$ cat src/rtl/elevator_ctrl_if.sv
// Elevator controller bus: button pulses and des_compute results in,
// latched requests and car status out.
interface elevator_ctrl_if;
    logic [5:0] input_in_btn;   // car-button pulses, bit k = floor k+1
    logic [9:0] input_out_btn;  // hall-call pulses, F1 up .. F6 down
    logic [2:0] input_des;      // target floor from des_compute
    logic       input_bool;     // des_compute has a target
    logic [5:0] output_in;      // latched car requests
    logic [9:0] output_out;     // latched hall calls
    logic [2:0] output_now;     // current floor 1..6
    logic       output_dir;     // 1 = up, 0 = down
    logic       output_door;    // door open
    logic       output_moving;  // car between floors
    logic [1:0] output_state;   // 0 IDLE, 1 MOVE, 2 CHECK, 3 DOOR

    // Stimulus / des_compute side
    modport master (
        output input_in_btn, input_out_btn, input_des, input_bool,
        input  output_in, output_out, output_now, output_dir,
               output_door, output_moving, output_state
    );

    // Controller side
    modport slave (
        input  input_in_btn, input_out_btn, input_des, input_bool,
        output output_in, output_out, output_now, output_dir,
               output_door, output_moving, output_state
    );
endinterface

$ cat src/rtl/elevator_ctrl.sv
// Six-floor elevator controller. Latches car and hall requests, moves the
// car one floor per MOVE_CYCLES toward the target supplied by an external
// des_compute block, stops at served floors and holds the door open.
module elevator_ctrl #(
    parameter int MOVE_CYCLES = 100,
    parameter int DOOR_CYCLES = 200
) (
    input logic            clk,
    input logic            rst,
    elevator_ctrl_if.slave bus
);

    localparam int MT_W = (MOVE_CYCLES > 1) ? $clog2(MOVE_CYCLES) : 1;
    localparam int DT_W = (DOOR_CYCLES > 1) ? $clog2(DOOR_CYCLES) : 1;
    localparam logic [MT_W-1:0] MOVE_LAST = MT_W'(MOVE_CYCLES - 1);
    localparam logic [DT_W-1:0] DOOR_LAST = DT_W'(DOOR_CYCLES - 1);

    typedef enum logic [1:0] {
        S_IDLE  = 2'd0,
        S_MOVE  = 2'd1,
        S_CHECK = 2'd2,
        S_DOOR  = 2'd3
    } state_t;

    state_t          state;
    logic [MT_W-1:0] move_cnt;
    logic [DT_W-1:0] door_cnt;
    logic [5:0]      in_q;
    logic [9:0]      out_q;
    logic [2:0]      now_q;
    logic            dir_q;
    logic            door_q;
    logic            moving_q;

    // Car-button bit for floor f (1..6).
    function automatic logic [5:0] car_mask(input logic [2:0] f);
        logic [5:0] m;
        m = '0;
        for (int k = 1; k <= 6; k++)
            if (f == 3'(k)) m[k-1] = 1'b1;
        return m;
    endfunction

    // Hall "up" bit for floor f; floors 1..5 only.
    function automatic logic [9:0] up_mask(input logic [2:0] f);
        logic [9:0] m;
        m = '0;
        for (int k = 1; k <= 5; k++)
            if (f == 3'(k)) m[2*k-2] = 1'b1;
        return m;
    endfunction

    // Hall "down" bit for floor f; floors 2..6 only.
    function automatic logic [9:0] dn_mask(input logic [2:0] f);
        logic [9:0] m;
        m = '0;
        for (int k = 2; k <= 6; k++)
            if (f == 3'(k)) m[2*k-3] = 1'b1;
        return m;
    endfunction

    logic [5:0] here_car, in_clr, in_blk, in_nxt;
    logic [9:0] here_up, here_dn, here_dir, here_opp;
    logic [9:0] out_clr, out_blk, out_nxt;
    logic       des_here, stop_here, enter_door, door_press;

    // Stop decision, request clear/block masks and next request vectors.
    // NOTE: every signal gets an unconditional value first so no path
    // through this block can leave one unassigned and infer a latch.
    always_comb begin
        here_car   = car_mask(now_q);
        here_up    = up_mask(now_q);
        here_dn    = dn_mask(now_q);
        here_dir   = dir_q ? here_up : here_dn;
        here_opp   = dir_q ? here_dn : here_up;
        des_here   = (bus.input_des == now_q);
        stop_here  = (|(in_q & here_car)) || (|(out_q & here_dir)) || des_here;
        enter_door = ((state == S_IDLE) && bus.input_bool && des_here)
                  || ((state == S_CHECK) && stop_here);
        door_press = (|(bus.input_in_btn & here_car))
                  || (|(bus.input_out_btn & (here_up | here_dn)));
        in_clr     = '0;
        out_clr    = '0;
        in_blk     = '0;
        out_blk    = '0;
        if (enter_door) begin
            in_clr  = here_car;
            out_clr = here_dir | (des_here ? here_opp : '0);
        end
        // Presses at the open floor are swallowed; they only hold the door.
        if (state == S_DOOR) begin
            in_blk  = here_car;
            out_blk = here_up | here_dn;
        end
        // A new press wins over a same-cycle clear.
        in_nxt  = (in_q  & ~in_clr)  | (bus.input_in_btn  & ~in_blk);
        out_nxt = (out_q & ~out_clr) | (bus.input_out_btn & ~out_blk);
    end

    // Controller FSM with registered status outputs and request latches.
    // NOTE: state is updated with non-blocking assignments so every register
    // samples pre-edge values regardless of statement order.
    always_ff @(posedge clk) begin
        if (rst) begin
            state    <= S_IDLE;
            move_cnt <= '0;
            door_cnt <= '0;
            in_q     <= '0;
            out_q    <= '0;
            now_q    <= 3'd1;
            dir_q    <= 1'b1;
            door_q   <= 1'b0;
            moving_q <= 1'b0;
        end else begin
            in_q  <= in_nxt;
            out_q <= out_nxt;
            case (state)
                S_IDLE: begin
                    if (enter_door) begin
                        state    <= S_DOOR;
                        door_q   <= 1'b1;
                        door_cnt <= '0;
                    end else if (bus.input_bool) begin
                        dir_q    <= (bus.input_des > now_q);
                        move_cnt <= '0;
                        moving_q <= 1'b1;
                        state    <= S_MOVE;
                    end
                end
                S_MOVE: begin
                    if (move_cnt == MOVE_LAST) begin
                        moving_q <= 1'b0;
                        state    <= S_CHECK;
                        if (dir_q) begin
                            if (now_q < 3'd6)  now_q <= now_q + 3'd1;
                            if (now_q >= 3'd5) dir_q <= 1'b0;
                        end else begin
                            if (now_q > 3'd1)  now_q <= now_q - 3'd1;
                            if (now_q <= 3'd2) dir_q <= 1'b1;
                        end
                    end else begin
                        move_cnt <= move_cnt + MT_W'(1);
                    end
                end
                S_CHECK: begin
                    if (enter_door) begin
                        state    <= S_DOOR;
                        door_q   <= 1'b1;
                        door_cnt <= '0;
                    end else if (!bus.input_bool) begin
                        state <= S_IDLE;
                    end else begin
                        move_cnt <= '0;
                        moving_q <= 1'b1;
                        state    <= S_MOVE;
                    end
                end
                S_DOOR: begin
                    if (door_press) begin
                        door_cnt <= '0;
                    end else if (door_cnt == DOOR_LAST) begin
                        door_cnt <= '0;
                        door_q   <= 1'b0;
                        state    <= S_IDLE;
                    end else begin
                        door_cnt <= door_cnt + DT_W'(1);
                    end
                end
                default: state <= S_IDLE;
            endcase
        end
    end

    assign bus.output_in     = in_q;
    assign bus.output_out    = out_q;
    assign bus.output_now    = now_q;
    assign bus.output_dir    = dir_q;
    assign bus.output_door   = door_q;
    assign bus.output_moving = moving_q;
    assign bus.output_state  = state;

endmodule

$ cat src/flat_wrapper.sv
// flat-port wrapper written by rule: the top's interface ports become plain ports
module elevator_ctrl_flat 
#(
    parameter int MOVE_CYCLES = 100,
    parameter int DOOR_CYCLES = 200
)
  (clk, rst, bus_input_in_btn, bus_input_out_btn, bus_input_des, bus_input_bool, bus_output_in, bus_output_out, bus_output_now, bus_output_dir, bus_output_door, bus_output_moving, bus_output_state);
  elevator_ctrl_if bus_i ();
  input logic clk;
  input logic rst;
  input wire logic [$bits(bus_i.input_in_btn)-1:0] bus_input_in_btn;
  input wire logic [$bits(bus_i.input_out_btn)-1:0] bus_input_out_btn;
  input wire logic [$bits(bus_i.input_des)-1:0] bus_input_des;
  input wire logic [$bits(bus_i.input_bool)-1:0] bus_input_bool;
  output wire logic [$bits(bus_i.output_in)-1:0] bus_output_in;
  output wire logic [$bits(bus_i.output_out)-1:0] bus_output_out;
  output wire logic [$bits(bus_i.output_now)-1:0] bus_output_now;
  output wire logic [$bits(bus_i.output_dir)-1:0] bus_output_dir;
  output wire logic [$bits(bus_i.output_door)-1:0] bus_output_door;
  output wire logic [$bits(bus_i.output_moving)-1:0] bus_output_moving;
  output wire logic [$bits(bus_i.output_state)-1:0] bus_output_state;
  assign bus_i.input_in_btn = bus_input_in_btn;
  assign bus_i.input_out_btn = bus_input_out_btn;
  assign bus_i.input_des = bus_input_des;
  assign bus_i.input_bool = bus_input_bool;
  assign bus_output_in = bus_i.output_in;
  assign bus_output_out = bus_i.output_out;
  assign bus_output_now = bus_i.output_now;
  assign bus_output_dir = bus_i.output_dir;
  assign bus_output_door = bus_i.output_door;
  assign bus_output_moving = bus_i.output_moving;
  assign bus_output_state = bus_i.output_state;
  elevator_ctrl #(.MOVE_CYCLES(MOVE_CYCLES), .DOOR_CYCLES(DOOR_CYCLES)) u_core (.clk(clk), .rst(rst), .bus(bus_i));
endmodule
$ cat config.mk
export PLATFORM = asap7
export DESIGN_NAME = elevator_ctrl_flat
export DESIGN_NICKNAME = d
export VERILOG_FILES = /design/src/rtl/elevator_ctrl_if.sv /design/src/rtl/elevator_ctrl.sv /design/src/flat_wrapper.sv
export SDC_FILE = /design/constraint.sdc
export NUM_CORES = 1
export LEC_CHECK = 0
export ABC_AREA = 1
export BUFFER_PORTS_ARGS = -buffer_cell BUFx2_ASAP7_75t_R
export CELL_PAD_IN_SITES_DETAIL_PLACEMENT = 1
export CELL_PAD_IN_SITES_GLOBAL_PLACEMENT = 1
export CORE_MARGIN = 0.75
export CORE_UTILIZATION = 46
export CORNER = WC
export DETAILED_ROUTE_END_ITERATION = 16
export GPL_ROUTABILITY_DRIVEN = 1
export PLACE_DENSITY_LB_ADDON = 0.1
export SYNTH_ARGS = -nofsm -noshare
export SYNTH_HDL_FRONTEND = slang
export SYNTH_SLANG_ARGS = --single-unit
$ cat constraint.sdc
# times in ps, capacitances in fF
create_clock -name clk -period 510 [get_ports clk]
set_input_delay 153 -clock clk [delete_from_list [all_inputs] [get_ports clk]]
set_output_delay 153 -clock clk [all_outputs]
set_load 0.5 [all_outputs]
# After elaboration in Yosys (flattened, before gate mapping)
# Index checks and enable logic that the tools add are counted.
# W data, S select, Z words.
# totals
reg_bits,39
output_inout_bits,24
# classes
n_addsub,4
magnitude_cmp,5
n_eq_ne,23
mux,47
bitwise_logic,16
reduce_logical,24
# ops
op,n
$mux W10,5
$and A10 B10 Y10,4
$and A6 B6 Y6,4
$mux W8,3
$reduce_and A4 Y1,6
$mux W7,3
$not A10 Y10,2
$or A10 B10 Y10,2
$reduce_or A10 Y1,2
$mux W1,19
$pmux W8 S2,1
$ne A2 B2 Y1 const B,7
$pmux W7 S2,1
$mux W2,6
$mux W6,2
$not A6 Y6,2
$reduce_or A6 Y1,2
$or A9 B10 Y10,1
$eq A3 B3 Y1 const B,3
$mux W3,3
$add A8 B1 Y8 const B,1
$eq A8 B8 Y1 const B,1
$pmux W2 S4,1
$reduce_bool A2 Y1,4
other kinds (23),34

# Depth between registers and ports, before layout
# Gate-level depths: netlist of the first run.
# logic_depth
depth_word,13
ltp_mapped,13

# Worst setup path after synthesis of the first run
# OpenSTA, ideal clock, no wires.
# synth_path
kind,input to register
from,in bus_input_des[2]
to,reg u_core.move_cnt[0]
arrival_ps,454.9
path_slack_ps,25.3
path_stages,11
n_path_buf,1
cell_sequence,OR2x2 -> NAND2x1 -> NOR3x2 -> NOR2x1 -> NAND2x1 -> NOR2x1 -> AOI21x1 -> NOR2x2 -> BUFx12f -> AO21x1 -> AOI21x1
# synth_between
elab_chain_cells,6
elab_cells_between_ends,7
classes_between,eq/ne (2); reduce/logical (5)
# synth_lines
element,line_no,text
from (decl),flat_wrapper.sv:13,input wire logic [$bits(bus_i.input_des)-1:0] bus_input_des;
$eq A3 B3 Y1 (*),elevator_ctrl.sv:76,des_here = (bus.input_des == now_q);
$logic_or A1 B1 Y1,elevator_ctrl.sv:77,stop_here = (|(in_q & here_car)) || (|(out_q & here_dir)) || des_here;
$logic_and A1 B1 Y1,elevator_ctrl.sv:79,|| ((state == S_CHECK) && stop_here);
$logic_or A1 B1 Y1 (*),elevator_ctrl.sv:79,
$ne A2 B2 Y1 (no source line) (*),-,
$reduce_and A4 Y1 (no source line) (*),-,
to (signal assigned),elevator_ctrl.sv:142,move_cnt <= move_cnt + MT_W'(1);
to (decl),elevator_ctrl.sv:26,logic [MT_W-1:0] move_cnt;
# Mark *: on every way between the ends. The rest lies on a longest branch, timed or not.
# A chain may end at the register's enable or synchronous reset.

# Final worst setup path of the first run
# layout_path
from,"reg u_core.now_q[1], in the netlist u_core.bus.output_now[1]"
to,reg u_core.door_cnt[0]
# layout_between
elab_chain_cells,11
elab_cells_between_ends,33
classes_between,eq/ne (8); mux (9); bitwise (5); reduce/logical (11)
# layout_lines
element,line_no,text
from (decl),elevator_ctrl.sv:30,logic [2:0] now_q;
from (signal assigned),elevator_ctrl.sv:135,if (now_q < 3'd6) now_q <= now_q + 3'd1;
from (signal assigned),elevator_ctrl.sv:138,if (now_q > 3'd1) now_q <= now_q - 3'd1;
"$eq A3 B1 Y1, or another cell as far along","elevator_ctrl.sv:40, elevator_ctrl.sv:49",
"$mux W1, on equally long branches","elevator_ctrl.sv:40, elevator_ctrl.sv:49, elevator_ctrl.sv:58",
$mux W10,elevator_ctrl.sv:74,here_dir = dir_q ? here_up : here_dn;
$and A10 B10 Y10,elevator_ctrl.sv:77,
$reduce_or A10 Y1,elevator_ctrl.sv:77,
$logic_or A1 B1 Y1 (2 in series),elevator_ctrl.sv:77,
$logic_and A1 B1 Y1,elevator_ctrl.sv:79,
$logic_or A1 B1 Y1,elevator_ctrl.sv:79,
$ne A2 B1 Y1 (no source line),-,
$reduce_and A2 Y1 (no source line),-,
to (signal assigned),elevator_ctrl.sv:166,door_cnt <= door_cnt + DT_W'(1);
to (decl),elevator_ctrl.sv:27,logic [DT_W-1:0] door_cnt;
# Parallel ways exist; a longest one is shown, timed or not.

==> impl_metrics.json, run 1 <==
{
  "gp_congestion": 0.557,
  "ios": 46,
  "finalCriticalPeriod_ps": 505,
  "path_common_cell": "OAI21x1",
  "end_kind": "flop",
  "status": "complete, no violations",
  "nNetsFinal": 461,
  "core_um2": 91.3,
  "hpwl_um": 679,
  "clockPowerShare": 0.207,
  "hold_buffers": 0,
  "power.share.switching": 0.354,
  "n_fill_cell": 708,
  "drv_slew": 0,
  "grt_pass1_vias": 3243,
  "grt_max_degree": 31,
  "grt_first_pass_wirelength_mm": 1.46,
  "final_antenna_net_count": 0,
  "crit_family": "buffers and inverters",
  "power_mw": 0.177,
  "yosys_register_bits": 39,
  "netlist_instances": 365,
  "std_cell_rows": 35,
  "cts_tree": "done",
  "clock_sinks": 39,
  "powerDensity_mw_per_mm2": 3470,
  "p_seq_frac": 0.465,
  "syn_area_um2": 43.4,
  "dr.first_iter.drc_count": 50,
  "io_buffer_count": 45,
  "critPathSlowestCell": "DFFHQNx1",
  "avgSynthCellArea_um2": 0.119,
  "clk_path_buf_depth": 2,
  "crit_path_max_fanout": 7,
  "async_flop_share": 0,
  "yosysTopAreaCell": "DFFHQNx1",
  "skew_ps": 8.73,
  "crit_type": "reg2reg",
  "synthDistinctLibCells": 34,
  "via_count": 3221,
  "cts.htree.levels": 2,
  "combPwrFrac": 0.328,
  "drc": 0,
  "relSlewSlack": 0.426,
  "antenna_cells": 0,
  "ys_warn_count": 1,
  "min_period_over_period": 0.990,
  "final_area_um2": 51.2,
  "synth-seq-area-share": 0.262,
  "synth_nets": 387,
  "vias_per_cell": 6.32,
  "track_usage": 0.0897,
  "area_delta_synth_final_pct": 17.9,
  "dr.pass1.iters": 2,
  "start_util": 0.475,
  "synth_top_area_share": 0.262,
  "startpoint_type": "flop",
  "clk_latency_ps": 83,
  "drive_above_1_share": 0.330,
  "p_int_mw": 0.114,
  "slowest_delay_ps": 93,
  "crit_required_ps": 571,
  "cts-root-buf": "BUFx2",
  "drt_wl_total_um": 893,
  "wire_per_inst_um": 1.75,
  "critPathArrivalTime_ps": 565,
  "mostFrequentLayoutCell": "BUFx2",
  "yosys_most_used_dff": "DFFHQNx1",
  "p_leak_nw": 635,
  "hold_viol": 0,
  "grt-ovfl-total": 0,
  "hp-class": "reg2reg",
  "tightest_slew_ps": 184,
  "path_cells": "BUFx6f -> INVx11 -> NOR2x2 -> NAND2x2 -> INVx2 -> NAND2x1 -> NAND3x1 -> OAI21x1 -> AOI21x1 -> BUFx3 -> NOR3x2 -> BUFx4f -> OAI21x1 -> NOR2x1",
  "ir_drop_mv": 1.08,
  "rsz0062_at_grt": "yes",
  "die_x_um": 11.2,
  "final_cell_mix": "BUFx2 (74), INVx1 (49), OAI21x1 (41)",
  "cts.reportedPaths.clkPinSlew_ps": 64,
  "max_freq_ghz": 1.98,
  "p_switching_mw": 0.0628,
  "worst-path-buf-inv": 5,
  "ys_top_cells_by_area": "DFFHQNx1 (26%), OAI21x1 (11%), AOI21x1 (8.9%)",
  "dieArea_um2": 126,
  "report.final.setup_viol": 0,
  "cts_made_buffers": 5,
  "die_y_um": 11.2,
  "drv_cap": 0,
  "postPlaceCellArea_um2": 48.9
}
synthesized netlist by cell type (all sizes together) (4+ instances only):
master  number
NOR2        40
AND3        13
BUF         15
DFFHQN      39
NAND3       11
AND2         8
NAND2       28
INV         64
OR3          6
AOI21       33
OAI21       41
XOR2         7
AO21        38
NOR3         4
sequential cells by signal (all words and copies together) (netlist names):
register / count
u_core.move_cnt: 7
u_core.bus.output_state: 2
u_core.door_cnt: 8
u_core.bus.output_dir: 1
u_core.bus.output_door: 1
u_core.bus.output_moving: 1
u_core.bus.output_out: 10
u_core.bus.output_now: 3
u_core.bus.output_in: 6
worst reg2reg max path, stage by stage (launching register included):
cell and delay (ps):
DFFHQNx1 93, BUFx6f 45, INVx11 17, NOR2x2 30
NAND2x2 36, INVx2 20, NAND2x1 21, NAND3x1 21
OAI21x1 28, AOI21x1 32, BUFx3 41, NOR3x2 22
BUFx4f 38, OAI21x1 18, NOR2x1 21
metal layers:
layer / track usage / routed length (µm)
M7: 0 / 0
M2: 0.193 / 343
M3: 0.197 / 478
M6: 0 / 0
M5: 0.0211 / 21
M4: 0.0200 / 49
final timing paths:
path                       startpoint                       end  slack [ps]  depth (start not counted)
min          u_core.bus.output_moving  u_core.bus.output_moving          80                          1
min reg2reg  u_core.bus.output_moving  u_core.bus.output_moving          80                          1
max          u_core.bus.output_now[1]        u_core.door_cnt[0]           5                         14
max reg2reg  u_core.bus.output_now[1]        u_core.door_cnt[0]           5                         14
layout make-up:
cell class / instances / area, µm² / share of cell area
clock inverters: 2 / 0.146 / 0.00285
multi-input cells: 247 / 27.0 / 0.528
inverters: 64 / 3.21 / 0.0627
flip-flops and latches: 39 / 11.4 / 0.222
clock buffers: 6 / 0.437 / 0.00854
well taps: 70 / 2.04 / 0.0399
repair buffers: 82 / 6.97 / 0.136
cell families after synthesis:
group,count (synthesis),synth area share
flops,39,0.262
compound gates,121,0.301
simple gates,117,0.281
buf+inv,79,0.123
xor+xnor,9,0.0332
metrics by stage:
step	setup WS, ps	hold WS [ps]	util	TNS [ps]	std cells
final	5.29	79.6	0.560	0	510
after detailed placement	-17.1	81.6	0.535	-343	490
after floorplan	25.3	75.7	-	0	365
after global routing	-13.6	83.2	0.560	-140	510
after global placement	-9.21	81.5	0.535	-119	490
after CTS	0.710	81.0	0.546	0	501
repair_timing:
item,CTS,global route
pin swaps,3,10
setup endpoints to repair,20,19
resized for setup,3,10
gates cloned,0,2
setup buffers,3,7
power by group through the flow:
| stage | clock network, mW | registers (mW) | logic, mW |
|---|---|---|---|
| 2_1_floorplan | 0 | 0.0850 | 0.0429 |
| 4_1_cts | 0.0368 | 0.0826 | 0.0559 |
| 5_1_grt | 0.0393 | 0.0830 | 0.0619 |
| 3_5_place_dp | 0 | 0.0855 | 0.0554 |
| 3_3_place_gp | 0 | 0.0854 | 0.0550 |
| 6_report | 0.0367 | 0.0826 | 0.0582 |
No activity file was read; power rests on OpenSTA's default activity.
==> inputs of run 2 (changes only) <==
--- a/config.mk
+++ b/config.mk
@@ -9,6 +9,7 @@
 export BUFFER_PORTS_ARGS = -buffer_cell BUFx2_ASAP7_75t_R
 export CELL_PAD_IN_SITES_DETAIL_PLACEMENT = 1
 export CELL_PAD_IN_SITES_GLOBAL_PLACEMENT = 1
+export CORE_ASPECT_RATIO = 0.5
 export CORE_MARGIN = 0.75
 export CORE_UTILIZATION = 46
 export CORNER = WC
==> run 2 against run 1 <==
- wire length grew 5.4%
- global-route usage is 0.58 points higher
- total power grew 5.7%
- sequential cell count unchanged
- count of clock-buffer cells in the layout rose by 2
- hold slack improved by 2.4 ps
- clock power rose by 25%
- highest routed layer unchanged
- sequential power barely moved
- critical path type unchanged
==> impl_metrics.json, run 2 (synthesized netlist as in run 1, its figures left out) <==
{
  "status": "complete, no violations",
  "ios": 46,
  "relSlewSlack": 0.438,
  "hp-class": "reg2reg",
  "n_fill_cell": 719,
  "track_usage": 0.0955,
  "grt_max_degree": 31,
  "final_cell_mix": "BUFx2 (68), INVx1 (49), OAI21x1 (41)",
  "crit_family": "compound AO/OA/AOI/OAI gates",
  "cts.htree.levels": 2,
  "dieArea_um2": 128,
  "crit_path_max_fanout": 6,
  "startpoint_type": "flop",
  "finalCriticalPeriod_ps": 508,
  "hold_viol": 0,
  "dp_cells": 473,
  "drv_slew": 0,
  "tightest_slew_ps": 180,
  "crit_type": "reg2reg",
  "hpwl_um": 723,
  "drc": 0,
  "routed-wl-m4_um": 59,
  "critPathArrivalTime_ps": 565,
  "drv_cap": 0,
  "via_count": 3310,
  "core_um2": 92.6,
  "worst-path-buf-inv": 4,
  "std_cell_rows": 25,
  "wl_m2_um": 402,
  "ir_drop_mv": 1.23,
  "cts_made_buffers": 5,
  "crit_required_ps": 567,
  "path_common_cell": "AOI21x1",
  "powerDensity_mw_per_mm2": 3690,
  "largest_reg_flops": 10,
  "drive_above_1_share": 0.330,
  "grt_pass1_vias": 3336,
  "wire_per_inst_um": 1.92,
  "clock_sinks": 39,
  "clk_latency_ps": 82,
  "dr.first_iter.drc_count": 48,
  "report.final.setup_viol": 0,
  "m3WireLength_um": 460,
  "nNetsFinal": 461,
  "clk_path_buf_depth": 2,
  "antenna_cells": 0,
  "area_delta_synth_final_pct": 17.0,
  "drt_wl_total_um": 941,
  "io_buffer_count": 45,
  "grt-ovfl-total": 0,
  "max_freq_ghz": 1.97,
  "die_x_um": 15.2,
  "critPathSlowestCell": "DFFHQNx1",
  "die_y_um": 8.37,
  "cts.reportedPaths.clkPinSlew_ps": 38,
  "p_leak_nw": 641,
  "cts_tree": "done",
  "mostFrequentLayoutCell": "BUFx2",
  "end_kind": "flop",
  "gp_congestion": 0.522,
  "cts-root-buf": "BUFx4",
  "place_ws_ps": -19.7,
  "skew_ps": 5.79,
  "path_cells": "BUFx6f -> INVx11 -> NOR2x2 -> NAND2x2 -> INVx3 -> AOI22x1 -> AOI21x1 -> NOR2x1 -> AOI21x1 -> NOR2x2 -> BUFx6f -> AO21x1 -> AOI21x1",
  "rsz0062_at_grt": "yes",
  "setup_slack_ps": 1.96,
  "vias_per_cell": 6.76,
  "finalNonFillerCells": 490,
  "slowest_delay_ps": 102,
  "dr.pass1.iters": 3,
  "min_period_over_period": 0.996,
  "start_util": 0.469,
  "final_antenna_net_count": 0,
  "grt_first_pass_wirelength_mm": 1.54
}
[run 2: area by class of cell]
cell class	instances	area, µm²	share of cell area
well taps	50	1.46	0.0287
flip-flops and latches	39	11.4	0.224
multi-input cells	247	27.0	0.532
repair buffers	82	6.93	0.136
inverters	64	3.21	0.0631
clock buffers	8	0.816	0.0161
[run 2: path summary, 6_finish.rpt]
kind                                          startpoint                        to  slack [ps]  depth (start not counted)
worst max-delay path            u_core.bus.output_now[1]        u_core.move_cnt[1]           2                         13
worst min-delay path            u_core.bus.output_moving  u_core.bus.output_moving          82                          1
worst max register to register  u_core.bus.output_now[1]        u_core.move_cnt[1]           2                         13
worst min register to register  u_core.bus.output_moving  u_core.bus.output_moving          82                          1
[run 2: metal layers]
layer  vias to the layer above  GRT usage  share of wire
M4                          33     0.0273          0.063
M5                           0     0.0176          0.020
M7                           -          0              0
M3                         128      0.195           0.49
M6                           0          0              0
M1                        1331          -              -
M2                        1818      0.219           0.43
[run 2: repair_timing]
item | 4_1_cts | 5_1_grt
endpoints found under the setup margin | 33 | 33
gates resized for setup | 6 | 5
pin swaps | 4 | 5
hold buffers | 0 | 0
cloned | 1 | 1
setup buffers | 3 | 4
[run 2: metrics by stage]
stage          cell area, µm²  setup TNS [ps]  utilization  hold WS, ps  total power [mW]
2_1_floorplan            43.4               0            -         75.7             0.128
3_3_place_gp             48.7            -197        0.526         79.1             0.141
3_5_place_dp             48.7            -395        0.526         79.9             0.142
4_1_cts                  50.2               0        0.542         81.2             0.187
5_1_grt                  50.8            -405        0.549         84.2             0.194
6_report                 50.8               0        0.549         82.0             0.188
[run 2: worst reg2reg max path, stage delays in order, from the launching register on]
cell,delay [ps]
DFFHQNx1,102
BUFx6f,42
INVx11,11
NOR2x2,31
NAND2x2,30
INVx3,23
AOI22x1,22
AOI21x1,26
NOR2x1,23
AOI21x1,38
NOR2x2,40
BUFx6f,40
AO21x1,37
AOI21x1,19
[run 2: where the power goes]
group	total, mW	internal [mW]	switching (mW)
logic	0.0591	0.0259	0.0327
clock network	0.0459	0.0209	0.0250
registers	0.0825	0.0779	0.00452
